File: src/rtl/aes128_host_ctrl.sv
// Host-side initiator for the AES128 core: key/mode load, credit-limited block issue, result FIFO.
// Optional watchdog enabled by defining AES_HOST_TIMEOUT_EN.
//
// state    | meaning
// IDLE     | no valid key; waiting for cfg_load
// KEY_REQ  | one-cycle aes_en pulse to start key expansion
// KEY_GAP  | one cycle to let a stale aes_rk_ready fall
// KEY_WAIT | waiting for aes_rk_ready
// READY    | round keys valid; blocks may be issued
// DRAIN    | re-key requested; waiting for in-flight blocks to return
module aes128_host_ctrl #(
   parameter int unsigned FIFO_DEPTH     = 4,
   parameter int unsigned TIMEOUT_CYCLES = 1024
) (
   input  logic         clk,
   input  logic         rstn,
   input  logic         cfg_load,
   input  logic [127:0] cfg_key,
   input  logic         cfg_decrypt,
   output logic         cfg_ready,
   output logic         key_ok,
   input  logic         s_valid,
   output logic         s_ready,
   input  logic [127:0] s_data,
   output logic         m_valid,
   input  logic         m_ready,
   output logic [127:0] m_data,
   output logic         aes_en,
   output logic [127:0] aes_key,
   output logic         aes_slt,
   output logic         aes_din_valid,
   output logic [127:0] aes_din,
   input  logic         aes_rk_ready,
   input  logic         aes_dout_valid,
   input  logic [127:0] aes_dout,
   output logic         err_ovf,
   output logic         err_timeout
);

   localparam int unsigned CW = $clog2(FIFO_DEPTH + 1);
   localparam int unsigned AW = $clog2(FIFO_DEPTH);

   if (FIFO_DEPTH < 2 || (FIFO_DEPTH & (FIFO_DEPTH - 1)) != 0 || TIMEOUT_CYCLES < 2) begin : g_param_check
      $error("aes128_host_ctrl: FIFO_DEPTH must be a power of 2 >= 2, TIMEOUT_CYCLES >= 2");
   end

   typedef enum logic [2:0] {IDLE, KEY_REQ, KEY_GAP, KEY_WAIT, READY, DRAIN} state_t;

   state_t         state;
   logic [CW-1:0]  inflight;
   logic [CW-1:0]  fifo_count;
   logic [AW-1:0]  wr_ptr;
   logic [AW-1:0]  rd_ptr;
   logic [127:0]   mem [FIFO_DEPTH];
   logic [CW:0]    load;
   logic           credit, hs, pop, push, full, cfg_acc, wd_fire;

   // Blocks in the core plus blocks buffered must fit the FIFO: the core cannot be stalled.
   assign load    = {1'b0, inflight} + {1'b0, fifo_count};
   assign credit  = load < (CW+1)'(FIFO_DEPTH);
   assign s_ready = (state == READY) && credit;
   assign hs      = s_valid && s_ready;
   assign full    = fifo_count == CW'(FIFO_DEPTH);
   assign m_valid = fifo_count != '0;
   assign m_data  = mem[rd_ptr];
   assign pop     = m_valid && m_ready;
   assign push    = aes_dout_valid && (!full || pop);
   assign cfg_acc = cfg_load && cfg_ready;

`ifdef AES_HOST_TIMEOUT_EN
   localparam int unsigned TW = $clog2(TIMEOUT_CYCLES + 1);
   logic [TW-1:0] wd_cnt;
   state_t        wd_state;
   logic          wd_active, wd_reload;

   // The reload cycle itself counts as the first watched cycle, hence the -2.
   assign wd_active = (state == KEY_WAIT) || ((state == READY || state == DRAIN) && inflight != '0);
   assign wd_reload = !wd_active || aes_dout_valid || (state != wd_state);
   assign wd_fire   = wd_active && !wd_reload && (wd_cnt == '0);

   always_ff @(posedge clk or negedge rstn) begin
      if (!rstn) begin
         wd_cnt   <= TW'(TIMEOUT_CYCLES - 2);
         wd_state <= IDLE;
      end else begin
         wd_state <= state;
         if (wd_reload)
            wd_cnt <= TW'(TIMEOUT_CYCLES - 2);
         else if (wd_cnt != '0)
            wd_cnt <= wd_cnt - TW'(1);
      end
   end
`else
   assign wd_fire = 1'b0;
`endif

   always_ff @(posedge clk or negedge rstn) begin
      if (!rstn) begin
         state         <= IDLE;
         cfg_ready     <= 1'b0;
         key_ok        <= 1'b0;
         aes_en        <= 1'b0;
         aes_key       <= '0;
         aes_slt       <= 1'b0;
         aes_din_valid <= 1'b0;
         aes_din       <= '0;
         inflight      <= '0;
         err_timeout   <= 1'b0;
      end else begin
         aes_en        <= 1'b0;
         aes_din_valid <= hs;
         if (hs)
            aes_din <= s_data;

         if (hs && !(aes_dout_valid && inflight != '0))
            inflight <= inflight + CW'(1);
         else if (!hs && aes_dout_valid && inflight != '0)
            inflight <= inflight - CW'(1);

         case (state)
            IDLE: begin
               cfg_ready <= 1'b1;
               if (cfg_acc) begin
                  aes_key   <= cfg_key;
                  aes_slt   <= cfg_decrypt;
                  cfg_ready <= 1'b0;
                  aes_en    <= 1'b1;
                  state     <= KEY_REQ;
               end
            end
            KEY_REQ: state <= KEY_GAP;
            KEY_GAP: state <= KEY_WAIT;
            KEY_WAIT: begin
               if (aes_rk_ready) begin
                  key_ok    <= 1'b1;
                  cfg_ready <= 1'b1;
                  state     <= READY;
               end
            end
            READY: begin
               if (cfg_acc) begin
                  aes_key   <= cfg_key;
                  aes_slt   <= cfg_decrypt;
                  cfg_ready <= 1'b0;
                  key_ok    <= 1'b0;
                  state     <= DRAIN;
               end
            end
            DRAIN: begin
               if (inflight == '0) begin
                  aes_en <= 1'b1;
                  state  <= KEY_REQ;
               end
            end
            default: state <= IDLE;
         endcase

         if (wd_fire) begin
            err_timeout <= 1'b1;
            inflight    <= '0;
            cfg_ready   <= 1'b1;
            key_ok      <= 1'b0;
            aes_en      <= 1'b0;
            state       <= IDLE;
         end
      end
   end

   always_ff @(posedge clk or negedge rstn) begin
      if (!rstn) begin
         for (int i = 0; i < int'(FIFO_DEPTH); i++)
            mem[i] <= '0;
         wr_ptr     <= '0;
         rd_ptr     <= '0;
         fifo_count <= '0;
         err_ovf    <= 1'b0;
      end else begin
         if (push) begin
            mem[wr_ptr] <= aes_dout;
            wr_ptr      <= wr_ptr + AW'(1);
         end
         if (pop)
            rd_ptr <= rd_ptr + AW'(1);
         if (push && !pop)
            fifo_count <= fifo_count + CW'(1);
         else if (pop && !push)
            fifo_count <= fifo_count - CW'(1);
         if (aes_dout_valid && full && !pop)
            err_ovf <= 1'b1;
      end
   end

endmodule

File: config.mk
export PLATFORM = asap7
export DESIGN_NAME = aes128_host_ctrl
export DESIGN_NICKNAME = d
export VERILOG_FILES = /design/src/rtl/aes128_host_ctrl.sv
export SDC_FILE = /design/constraint.sdc
export NUM_CORES = 1
export LEC_CHECK = 0
export BUFFER_PORTS_ARGS = -buffer_cell BUFx2_ASAP7_75t_R
export CORE_ASPECT_RATIO = 1.4
export CORE_MARGIN = 1
export CORE_UTILIZATION = 51
export CORNER = TC
export CTS_BUF_LIST = BUFx4_ASAP7_75t_R BUFx8_ASAP7_75t_R BUFx16f_ASAP7_75t_R
export CTS_CLUSTER_DIAMETER = 25
export DETAILED_ROUTE_END_ITERATION = 16
export GPL_ROUTABILITY_DRIVEN = 0
export PLACE_DENSITY = 0.75
export SYNTH_ARGS = -nofsm -noshare
export SYNTH_HDL_FRONTEND = slang
export SYNTH_SLANG_ARGS = --single-unit
File: constraint.sdc
# times in ps, capacitances in fF
create_clock -name clk -period 565 [get_ports clk]
set_clock_uncertainty 20 [all_clocks]
set_input_delay 84.75 -clock clk [delete_from_list [all_inputs] [get_ports clk]]
set_output_delay 84.75 -clock clk [all_outputs]
set_load 2 [all_outputs]
==> impl_metrics.py, run 1 <==
metrics = {
    "layout": {
        "final_util_pct": 63.70,
        "nNetsFinal": 5950,
        "final_area_um2": 682.7,
        "antenna_cells": 0,
        "synthToLayoutAreaGrowth_pct": 23.69,
        "layout-drive-gt1-share_pct": 34.01,
        "fillCellCount": 5355,
    },
    "setup_path": {
        "start_kind": "register",
        "cp.required_ps": 460,
        "cp-startpoint": "rd_ptr[0]",
        "worstSetupEndpointType": "output port",
        "arrival_ps": 458,
        "critPathSlowestCell": "OA211x2",
        "cp_common_cell": "BUFx10",
        "crit_fanout": 75,
        "slowest_delay_ps": 74,
        "path_cells": "BUFx10 -> BUFx10 -> OA211x2 -> AO21x1 -> BUFx2",
        "r2r-start": "state[0]",
        "critical_path_class": "reg2out",
    },
    "sta": {
        "layout_min_cycle_time_ps": 563.2,
        "tightest_slew_ps": 315.1,
        "hold_viol_final": 0,
        "slew_headroom_pct": 1.527,
        "setup_viol": 0,
        "period_share_pct": 99.68,
        "fmaxAchievable_ghz": 1.776,
        "final_max_slew_viol_count": 0,
    },
    "synthesis": {
        "synth-seq-cells": 787,
        "syn_area_per_cell_um2": 0.1482,
        "yosysTopAreaCell": "DFFASRHQNx1",
        "synth.lib_cells_used.distinct": 32,
        "ys_warn_count": 1,
        "netlist_instances": 3723,
        "synthTopCellsByCount": "DFFASRHQNx1, AO21x1, NOR2x1",
        "synth_async_sr_flop_share_pct": 100.0,
        "synth_area_leaders": "DFFASRHQNx1, AO21x1, NOR2x1, INVx1, OA211x2",
        "syn_area_um2": 551.9,
        "synth_seq_area_share_pct": 54.05,
        "yosysMostFrequentCell": "DFFASRHQNx1",
        "yosys.area.top_type_share_pct": 54.05,
        "ys.flop_type": "DFFASRHQNx1",
    },
    "placement": {
        "io_buffers": 783,
        "dp_hpwl_um": 9795,
        "placed_cell_area_um2": 633.8,
    },
    "power_and_ir_drop": {
        "cellInternalPower_uw": 5516,
        "peakVddDrop_v": 0.005884,
        "power_frac_clock_pct": 12.8,
        "sw_frac_of_total_pct": 37.99,
        "power_frac_seq_pct": 37.5,
        "comb_power_share_pct": 49.8,
        "powerDensity_mw_per_mm2": 13030,
        "power_leakage_uw": 0.4441,
        "power_switching_uw": 3380,
    },
    "floorplanning": {
        "coreArea_mm2": 0.001072,
        "io_pins": 785,
        "initial_core_util_pct": 51.50,
        "row_count": 143,
        "die_h_um": 40.92,
        "die_area_mm2": 0.001220,
        "chipWidth_um": 29.80,
    },
    "cts": {
        "insertion_delay_ps": 101,
        "cts_tree": "done",
        "cts_sinks": 787,
        "cts_buffer_depth": 3,
        "clockRootBuffer": "BUFx8",
        "htree_levels": 2,
        "clk_pin_slew_worst_paths_ps": 21,
        "numCtsBuffers": 40,
    },
    "outcome": {
        "status": "finished clean",
    },
    "grt": {
        "grtUsageTotal_pct": 13.72,
        "grt_max_degree": 130,
        "grt_pass1_wl_um": 21390,
        "grt_remaining_overflow": 0,
        "grt_pass1_vias": 37640,
    },
    "detailed_routing": {
        "ant_nets": 0,
        "via_per_inst": 6.922,
        "wirelength_um": 14170,
        "routedWlPerCell_um": 2.381,
        "dr.pass1.iters": 4,
        "drt_iter0_markers": 1068,
        "vias": 41170,
        "drc": 0,
    },
    "job": {
        "cap_violations": 0,
    },
    "worst_hold_path": {
        "min-delay-start": "aes_dout[72]",
        "min_path_type": "in2reg",
    },
}
==> state kept, by name, indices dropped and copies added (netlist names) <==
register,cells
aes_din,128
aes_din_valid,1
aes_en,1
aes_key,128
aes_slt,1
cfg_ready,1
err_ovf,1
fifo_count,3
inflight,3
key_ok,1
mem,512
rd_ptr,2
state,3
wr_ptr,2
==> final timing paths <==
| kind | end | slack, ps | cells past startpoint |
|---|---|---|---|
| setup / recovery | m_data[105] | 2 | 5 |
| hold / removal | mem[72] | 6 | 3 |
| setup reg to reg | aes_key[116] | 141 | 4 |
| hold reg to reg | err_ovf | 35 | 1 |
| max in group asynchronous | mem[23] | 362 | 4 |
| min in group asynchronous | mem[426] | 15 | 3 |
==> power by group through the flow <==
stage                     logic [µW]  clock network, µW  registers, µW
after floorplan                 3430                  0           3300
after global placement          4310                  0           3360
after detailed placement        4340                  0           3360
after CTS                       4410               1140           3330
after global routing            4640               1180           3370
final                           4430               1130           3330
==> timing repair <==
item                       in CTS  in global routing
setup endpoints to repair       0                  7
hold endpoints to repair      808                 18
resized for setup               0                  2
hold buffers                  428                 13
setup buffers                   0                  1
==> logic make-up (layout without fill, tap and decap cells) <==
logic type / Yosys count / count (layout) / share of synthesized area (%)
buffers and inverters: 683 / 1764 / 8.300
xor gates and xnor gates: 7 / 7 / 0.2034
adders and majority gates: 1 / 1 / 0.02377
AOI/OAI and AO/OA: 1175 / 1175 / 20.42
and+or+nand+nor: 1068 / 1068 / 16.98
other: 2 / 788 / 0.01585
DFF: 787 / 787 / 54.05
==> final cells by class <==
class	count	area [µm²]	share of cell area (%)
tap	358	10.44	1.529
timing repair buffer	1285	97.35	14.26
inverter	405	17.82	2.610
multi-input combinational	2251	207.7	30.42
clock inverter	18	1.735	0.2542
sequential	787	298.3	43.70
clock buffer	56	14.83	2.172
tie	788	34.47	5.049
==> critical path: cells and delay by family, from the launching register on <==
kind | cells | cell delay, ps
AO/OA/AOI/OAI | 2 | 99
buffers and inverters | 3 | 108
flip-flops | 1 | 67
==> through the flow <==
step | power (µW) | TNS, ps | std cells | hold WS, ps | worst slack [ps]
floorplan | 6726 | 0 | 4509 | 33.68 | 237.9
global placement | 7668 | 0 | 5432 | 36.10 | 149.7
detailed placement | 7705 | 0 | 5432 | 36.13 | 145.4
CTS | 8884 | 0 | 5934 | 0.006703 | 32.77
global route | 9195 | -0.2018 | 5948 | 0.1169 | -0.2018
finish | 8896 | 0 | 5948 | 6.299 | 1.791
==> routing by layer <==
metal  global-route usage, %  vias up  wire [µm]
M1                         -    14860          -
M2                     30.25    22530       4446
M3                     27.60     3393       6835
M4                     6.493      379       2329
M5                     3.460        6        552
M6                         0        0          1
M7                         0        -          0
==> cell usage in the layout (no fill, tap or decap), types with 18 or more instances in the layout <==
| cell type | count |
|---|---|
| NOR2x1 | 518 |
| OAI21x1 | 130 |
| OA211x2 | 130 |
| BUFx16f | 36 |
| NAND2x1 | 133 |
| BUFx8 | 18 |
| OR2x2 | 133 |
| AND2x2 | 131 |
| TIEHIx1 | 787 |
| BUFx3 | 27 |
| BUFx6f | 22 |
| DFFASRHQNx1 | 787 |
| BUFx2 | 1223 |
| OA21x2 | 133 |
| AO21x1 | 774 |
| INVx1 | 402 |
| OR3x1 | 136 |
(Power assumes the default switching activity.)
==> run 2: changes to the inputs <==
Settings changed: CTS_BUF_LIST BUFx4_ASAP7_75t_R BUFx8_ASAP7_75t_R BUFx16f_ASAP7_75t_R to BUFx8_ASAP7_75t_R.
==> impl_metrics.py, run 2 (synthesis gave the netlist of run 1 again) <==
metrics = {
    "grt": {
        "grt.busiest_layer": "M2",
        "grtUsageTotal_pct": 13.81,
        "grt_max_degree": 130,
        "grt_pass1_wl_um": 21380,
        "m4_usage_pct": 7.042,
        "grt_util_m3_pct": 27.23,
        "grt_pass1_vias": 37730,
        "grt_util_m2_pct": 29.95,
        "grt_remaining_overflow": 0,
    },
    "layout": {
        "reg.largest.list": "mem: 512 flops, aes_din: 128 flops, aes_key: 128 flops",
        "antenna_cells": 0,
        "largest-register": "mem",
        "layout_common_cells": "BUFx2, DFFASRHQNx1, TIEHIx1",
        "final_common_cell": "BUFx2",
        "layout-drive-gt1-share_pct": 33.49,
        "synthToLayoutAreaGrowth_pct": 23.62,
        "final_area_um2": 682.3,
        "largest_register_ffs": 512,
        "nNetsFinal": 5917,
    },
    "placement": {
        "placed_cell_area_um2": 633.8,
        "dp_hpwl_um": 9795,
        "io_buffers": 783,
    },
    "power_and_ir_drop": {
        "power_leakage_uw": 0.4429,
        "cellInternalPower_uw": 5643,
        "powerDensity_mw_per_mm2": 13240,
        "sw_frac_of_total_pct": 37.51,
        "power_frac_seq_pct": 37.0,
        "power_frac_clock_pct": 14.2,
        "peakVddDrop_v": 0.005257,
        "power_switching_uw": 3387,
        "power_uw": 9030,
        "comb_power_share_pct": 48.9,
    },
    "setup_path": {
        "rrSetupSlack_ps": 154,
        "critPathSlowestCell": "OA211x2",
        "r2r-start": "fifo_count[2]",
        "crit_fanout": 75,
        "cp_common_cell": "BUFx10",
        "cp_top_family": "buffers and inverters",
        "arrival_ps": 448,
        "critical_path_class": "reg2out",
        "cp.required_ps": 460,
        "crit_buf_inv": 3,
        "start_kind": "register",
        "r2r-end": "aes_din[80]",
        "worstSetupEndpointType": "output port",
        "r2r_cells": 5,
        "slowest_delay_ps": 72,
        "path_cells": "BUFx10 -> BUFx10 -> OA211x2 -> AO21x1 -> BUFx2",
    },
    "cts": {
        "htree_levels": 3,
        "numCtsBuffers": 89,
        "cts_buffer_depth": 3,
        "insertion_delay_ps": 97,
        "cts_sinks": 787,
        "clockRootBuffer": "BUFx8",
        "clk_pin_slew_worst_paths_ps": 16,
        "cts_tree": "done",
    },
    "worst_hold_path": {
        "min_path_type": "in2reg",
        "min-delay-start": "aes_dout[97]",
        "hold_depth": 3,
        "whs_endpoint": "mem[481]",
    },
    "floorplanning": {
        "die_h_um": 40.92,
        "row_count": 143,
        "die_area_mm2": 0.001220,
        "coreArea_mm2": 0.001072,
        "chipWidth_um": 29.80,
        "io_pins": 785,
        "initial_core_util_pct": 51.50,
    },
    "sta": {
        "final_max_slew_viol_count": 0,
        "period_share_pct": 97.81,
        "layout_min_cycle_time_ps": 552.6,
        "slew_headroom_pct": 16.29,
        "setup_tns_ps": 0,
        "hold_viol_final": 0,
        "setup_viol": 0,
        "fmaxAchievable_ghz": 1.810,
        "tightest_slew_ps": 267.9,
        "rsz0062_at_grt": "no",
    },
    "detailed_routing": {
        "routedWlPerCell_um": 2.383,
        "wirelength_um": 14160,
        "dr.pass1.iters": 4,
        "drc": 0,
        "ant_nets": 0,
        "drt_iter0_markers": 999,
        "via_per_inst": 6.906,
        "vias": 41040,
    },
    "outcome": {
        "status": "finished clean",
    },
    "job": {
        "cap_violations": 0,
    },
}
run 2: cell types whose count changed in the layout (fill, tap and decap cells not counted), moves of 3 or more:
cell	previous run	this run
INVx3	10	6
BUFx8	18	114
BUFx4	3	0
INVx1	402	427
BUFx16f	36	0
BUFx2	1223	1141
run 2: metrics by stage:
step | hold slack (ps) | cells | utilization, % | setup WS (ps)
finish | 9.696 | 5942 | 63.67 | 12.40
global route | 0.02522 | 5942 | 63.67 | 5.794
CTS | 0.08332 | 5941 | 63.65 | 33.46
detailed placement | 36.13 | 5432 | 59.14 | 145.4
global placement | 36.10 | 5432 | 59.14 | 149.7
floorplan | 33.68 | 4509 | - | 237.9
run 2: cell type report:
cell class / count / area [µm²]
multi-input combinational: 2251 / 207.7
clock buffer: 113 / 19.77
inverter: 405 / 17.82
tie: 788 / 34.47
clock inverter: 37 / 2.391
tap: 358 / 10.44
fill: 5367 / 389.4
timing repair buffer: 1203 / 91.37
sequential: 787 / 298.3
run 2: repair_timing:
| item | 4_1_cts | 5_1_grt |
|---|---|---|
| hold buffers | 359 | 0 |
| endpoints found under the hold margin | 780 | 0 |
| endpoints found under the setup margin | 0 | 7 |
| gates resized for setup | 0 | 2 |
| setup buffers | 0 | 1 |
run 2: layer usage:
metal,wire (µm),part of all wire [%],vias to the layer above
M1,-,-,14820
M2,4414,31,22320
M3,6727,48,3439
M4,2386,17,446
M5,626,4.4,12
M6,5,0.035,0
M7,0,0,-
run 2: worst reg2reg max path, stage delays in order, from the launching register on:
cell         delay, ps
DFFASRHQNx1         85
INVx1               33
OR5x1               51
BUFx6f              43
OR3x1              144
OA21x2              28
run 2: worst max path at each step:
stage,cells past startpoint,start,end,slack (ps)
2_1_floorplan,6,rd_ptr[0],m_data[100],238
4_1_cts,6,rd_ptr[0],m_data[123],33
3_3_place_gp,6,rd_ptr[0],m_data[123],150
6_report,5,rd_ptr[0],m_data[105],12
3_5_place_dp,6,rd_ptr[0],m_data[123],145
5_1_grt,5,rd_ptr[0],m_data[105],6
run 2: power by group through the flow:
| stage | clock (µW) | combinational (µW) | sequential (µW) |
|---|---|---|---|
| after CTS | 1280 | 4400 | 3340 |
| after detailed placement | 0 | 4340 | 3360 |
| after global routing | 1340 | 4620 | 3380 |
| after global placement | 0 | 4310 | 3360 |
| final | 1280 | 4410 | 3340 |
| after floorplan | 0 | 3430 | 3300 |
==> run 3: changes to the inputs <==
Clock period 565 ps to 630 ps, I/O delays scaled along.
==> impl_metrics.py, run 3 (synthesis gave the netlist of run 1 again) <==
metrics = {
    "outcome": {
        "status": "complete, but fails checks",
        "violations": "max-slew violations",
    },
    "detailed_routing": {
        "via_per_inst": 6.962,
        "m2Wirelength_um": 4332,
        "dr.pass1.iters": 5,
        "wirelength_um": 13920,
        "drt_iter0_markers": 980,
        "routedWlPerCell_um": 2.434,
        "dr_wl_m3_um": 6349,
        "drc": 0,
        "vias": 39810,
        "wl_m4_um": 2508,
        "ant_nets": 0,
    },
    "setup_path": {
        "arrival_ps": 470,
        "rrSetupSlack_ps": 195,
        "start_kind": "register",
        "slowest_delay_ps": 89,
        "critical_path_class": "reg2out",
        "crit_fanout": 134,
        "worstSetupEndpointType": "output port",
        "cp.required_ps": 516,
        "critPathSlowestCell": "DFFASRHQNx1",
        "path_cells": "BUFx10 -> OA211x2 -> AO21x1 -> BUFx2",
    },
    "layout": {
        "layout-drive-gt1-share_pct": 30.67,
        "largest_register_ffs": 512,
        "nNetsFinal": 5691,
        "largest-register": "mem",
        "antenna_cells": 0,
        "final_area_um2": 664.9,
        "reg.largest.list": "mem: 512 flops, aes_din: 128 flops, aes_key: 128 flops",
        "layout_common_cells": "BUFx2, DFFASRHQNx1, TIEHIx1",
        "multi_input_area_um2": 207.7,
        "ff_latch_area_um2": 298.3,
        "synthToLayoutAreaGrowth_pct": 20.47,
        "final_common_cell": "BUFx2",
        "fillCellCount": 5534,
    },
    "cts": {
        "insertion_delay_ps": 96,
        "cts_sinks": 787,
        "cts_buffer_depth": 3,
        "numCtsBuffers": 88,
        "cts_tree": "done",
        "cts.repair.resized": 0,
        "clk_pin_slew_worst_paths_ps": 16,
        "clockRootBuffer": "BUFx8",
        "htree_levels": 3,
    },
    "grt": {
        "grt_pass1_wl_um": 20900,
        "grt_pass1_vias": 36220,
        "grtUsageTotal_pct": 13.52,
        "grt_remaining_overflow": 0,
        "grt_max_degree": 135,
    },
    "job": {
        "cap_violations": 0,
    },
    "power_and_ir_drop": {
        "peakVddDrop_v": 0.005035,
        "powerDensity_mw_per_mm2": 12120,
        "power_uw": 8058,
        "power_leakage_uw": 0.4255,
    },
    "sta": {
        "period_share_pct": 92.78,
        "tightest_slew_ps": 341.0,
        "fmaxAchievable_ghz": 1.711,
        "setup_viol": 0,
        "setup_tns_ps": 0,
        "timing.final.ws_setup_ps": 45.46,
        "rsz0062_at_grt": "no",
        "hold_ws_ps": 10.10,
        "hold_viol_final": 0,
        "layout_min_cycle_time_ps": 584.5,
        "slew_headroom_pct": -6.568,
        "final_max_slew_viol_count": 47,
    },
    "floorplanning": {
        "die_area_mm2": 0.001220,
        "io_pins": 785,
        "initial_core_util_pct": 51.50,
        "die_h_um": 40.92,
        "row_count": 143,
        "coreArea_mm2": 0.001072,
        "chipWidth_um": 29.80,
    },
    "placement": {
        "post-place-ws_ps": 175.5,
        "dp_hpwl_um": 9860,
        "io_buffers": 783,
        "placed_cell_area_um2": 633.1,
    },
    "worst_hold_path": {
        "min_path_type": "in2reg",
    },
}
-- run 3: worst paths after layout --
path	cells past startpoint	to	from
setup / recovery	4	m_data[47]	rd_ptr[0]
hold / removal	2	state[2]	aes_rk_ready
setup reg to reg	6	aes_din[72]	fifo_count[2]
hold reg to reg	1	err_ovf	err_ovf
max in group asynchronous	5	mem[395]	rstn
min in group asynchronous	4	mem[231]	rstn
-- run 3: metrics by stage --
stage	instances	util [%]
floorplan	4509	-
global placement	5431	59.07
detailed placement	5431	59.07
CTS	5716	62.00
global route	5718	62.04
finish	5718	62.04
-- run 3: layout make-up --
cell class | count | area share, %
sequential | 787 | 44.87
multi-input combinational | 2251 | 31.24
timing repair buffer | 978 | 11.22
tie | 788 | 5.184
clock buffer | 111 | 2.921
inverter | 405 | 2.680
tap | 358 | 1.570
clock inverter | 40 | 0.3180
-- run 3: critical path: cells and delay by family, from the launching register on --
family	cells	cell delay, ps
DFF	1	89
AOI/OAI and AO/OA	2	107
buffers and inverters	2	72
-- run 3: repair_timing --
item / 4_1_cts / 5_1_grt
hold buffers: 134 / 1
setup buffers: 0 / 0
endpoints found under the hold margin: 537 / 1
-- run 3: metal layers --
layer	global-route usage [%]	share of wire, %	up-vias
M7	0	0	-
M6	0	0.10	0
M5	4.841	5.1	6
M4	8.156	18	466
M3	25.27	46	3239
M2	29.20	31	21730
M1	-	-	14370
-- run 3: power by group --
group	internal [µW]	switching (µW)	total [µW]	leakage [µW]
clock	608	521	1130	0.0282
sequential	2510	479	2990	0.135
combinational	1920	2020	3940	0.262
total	5040	3020	8060	0.425
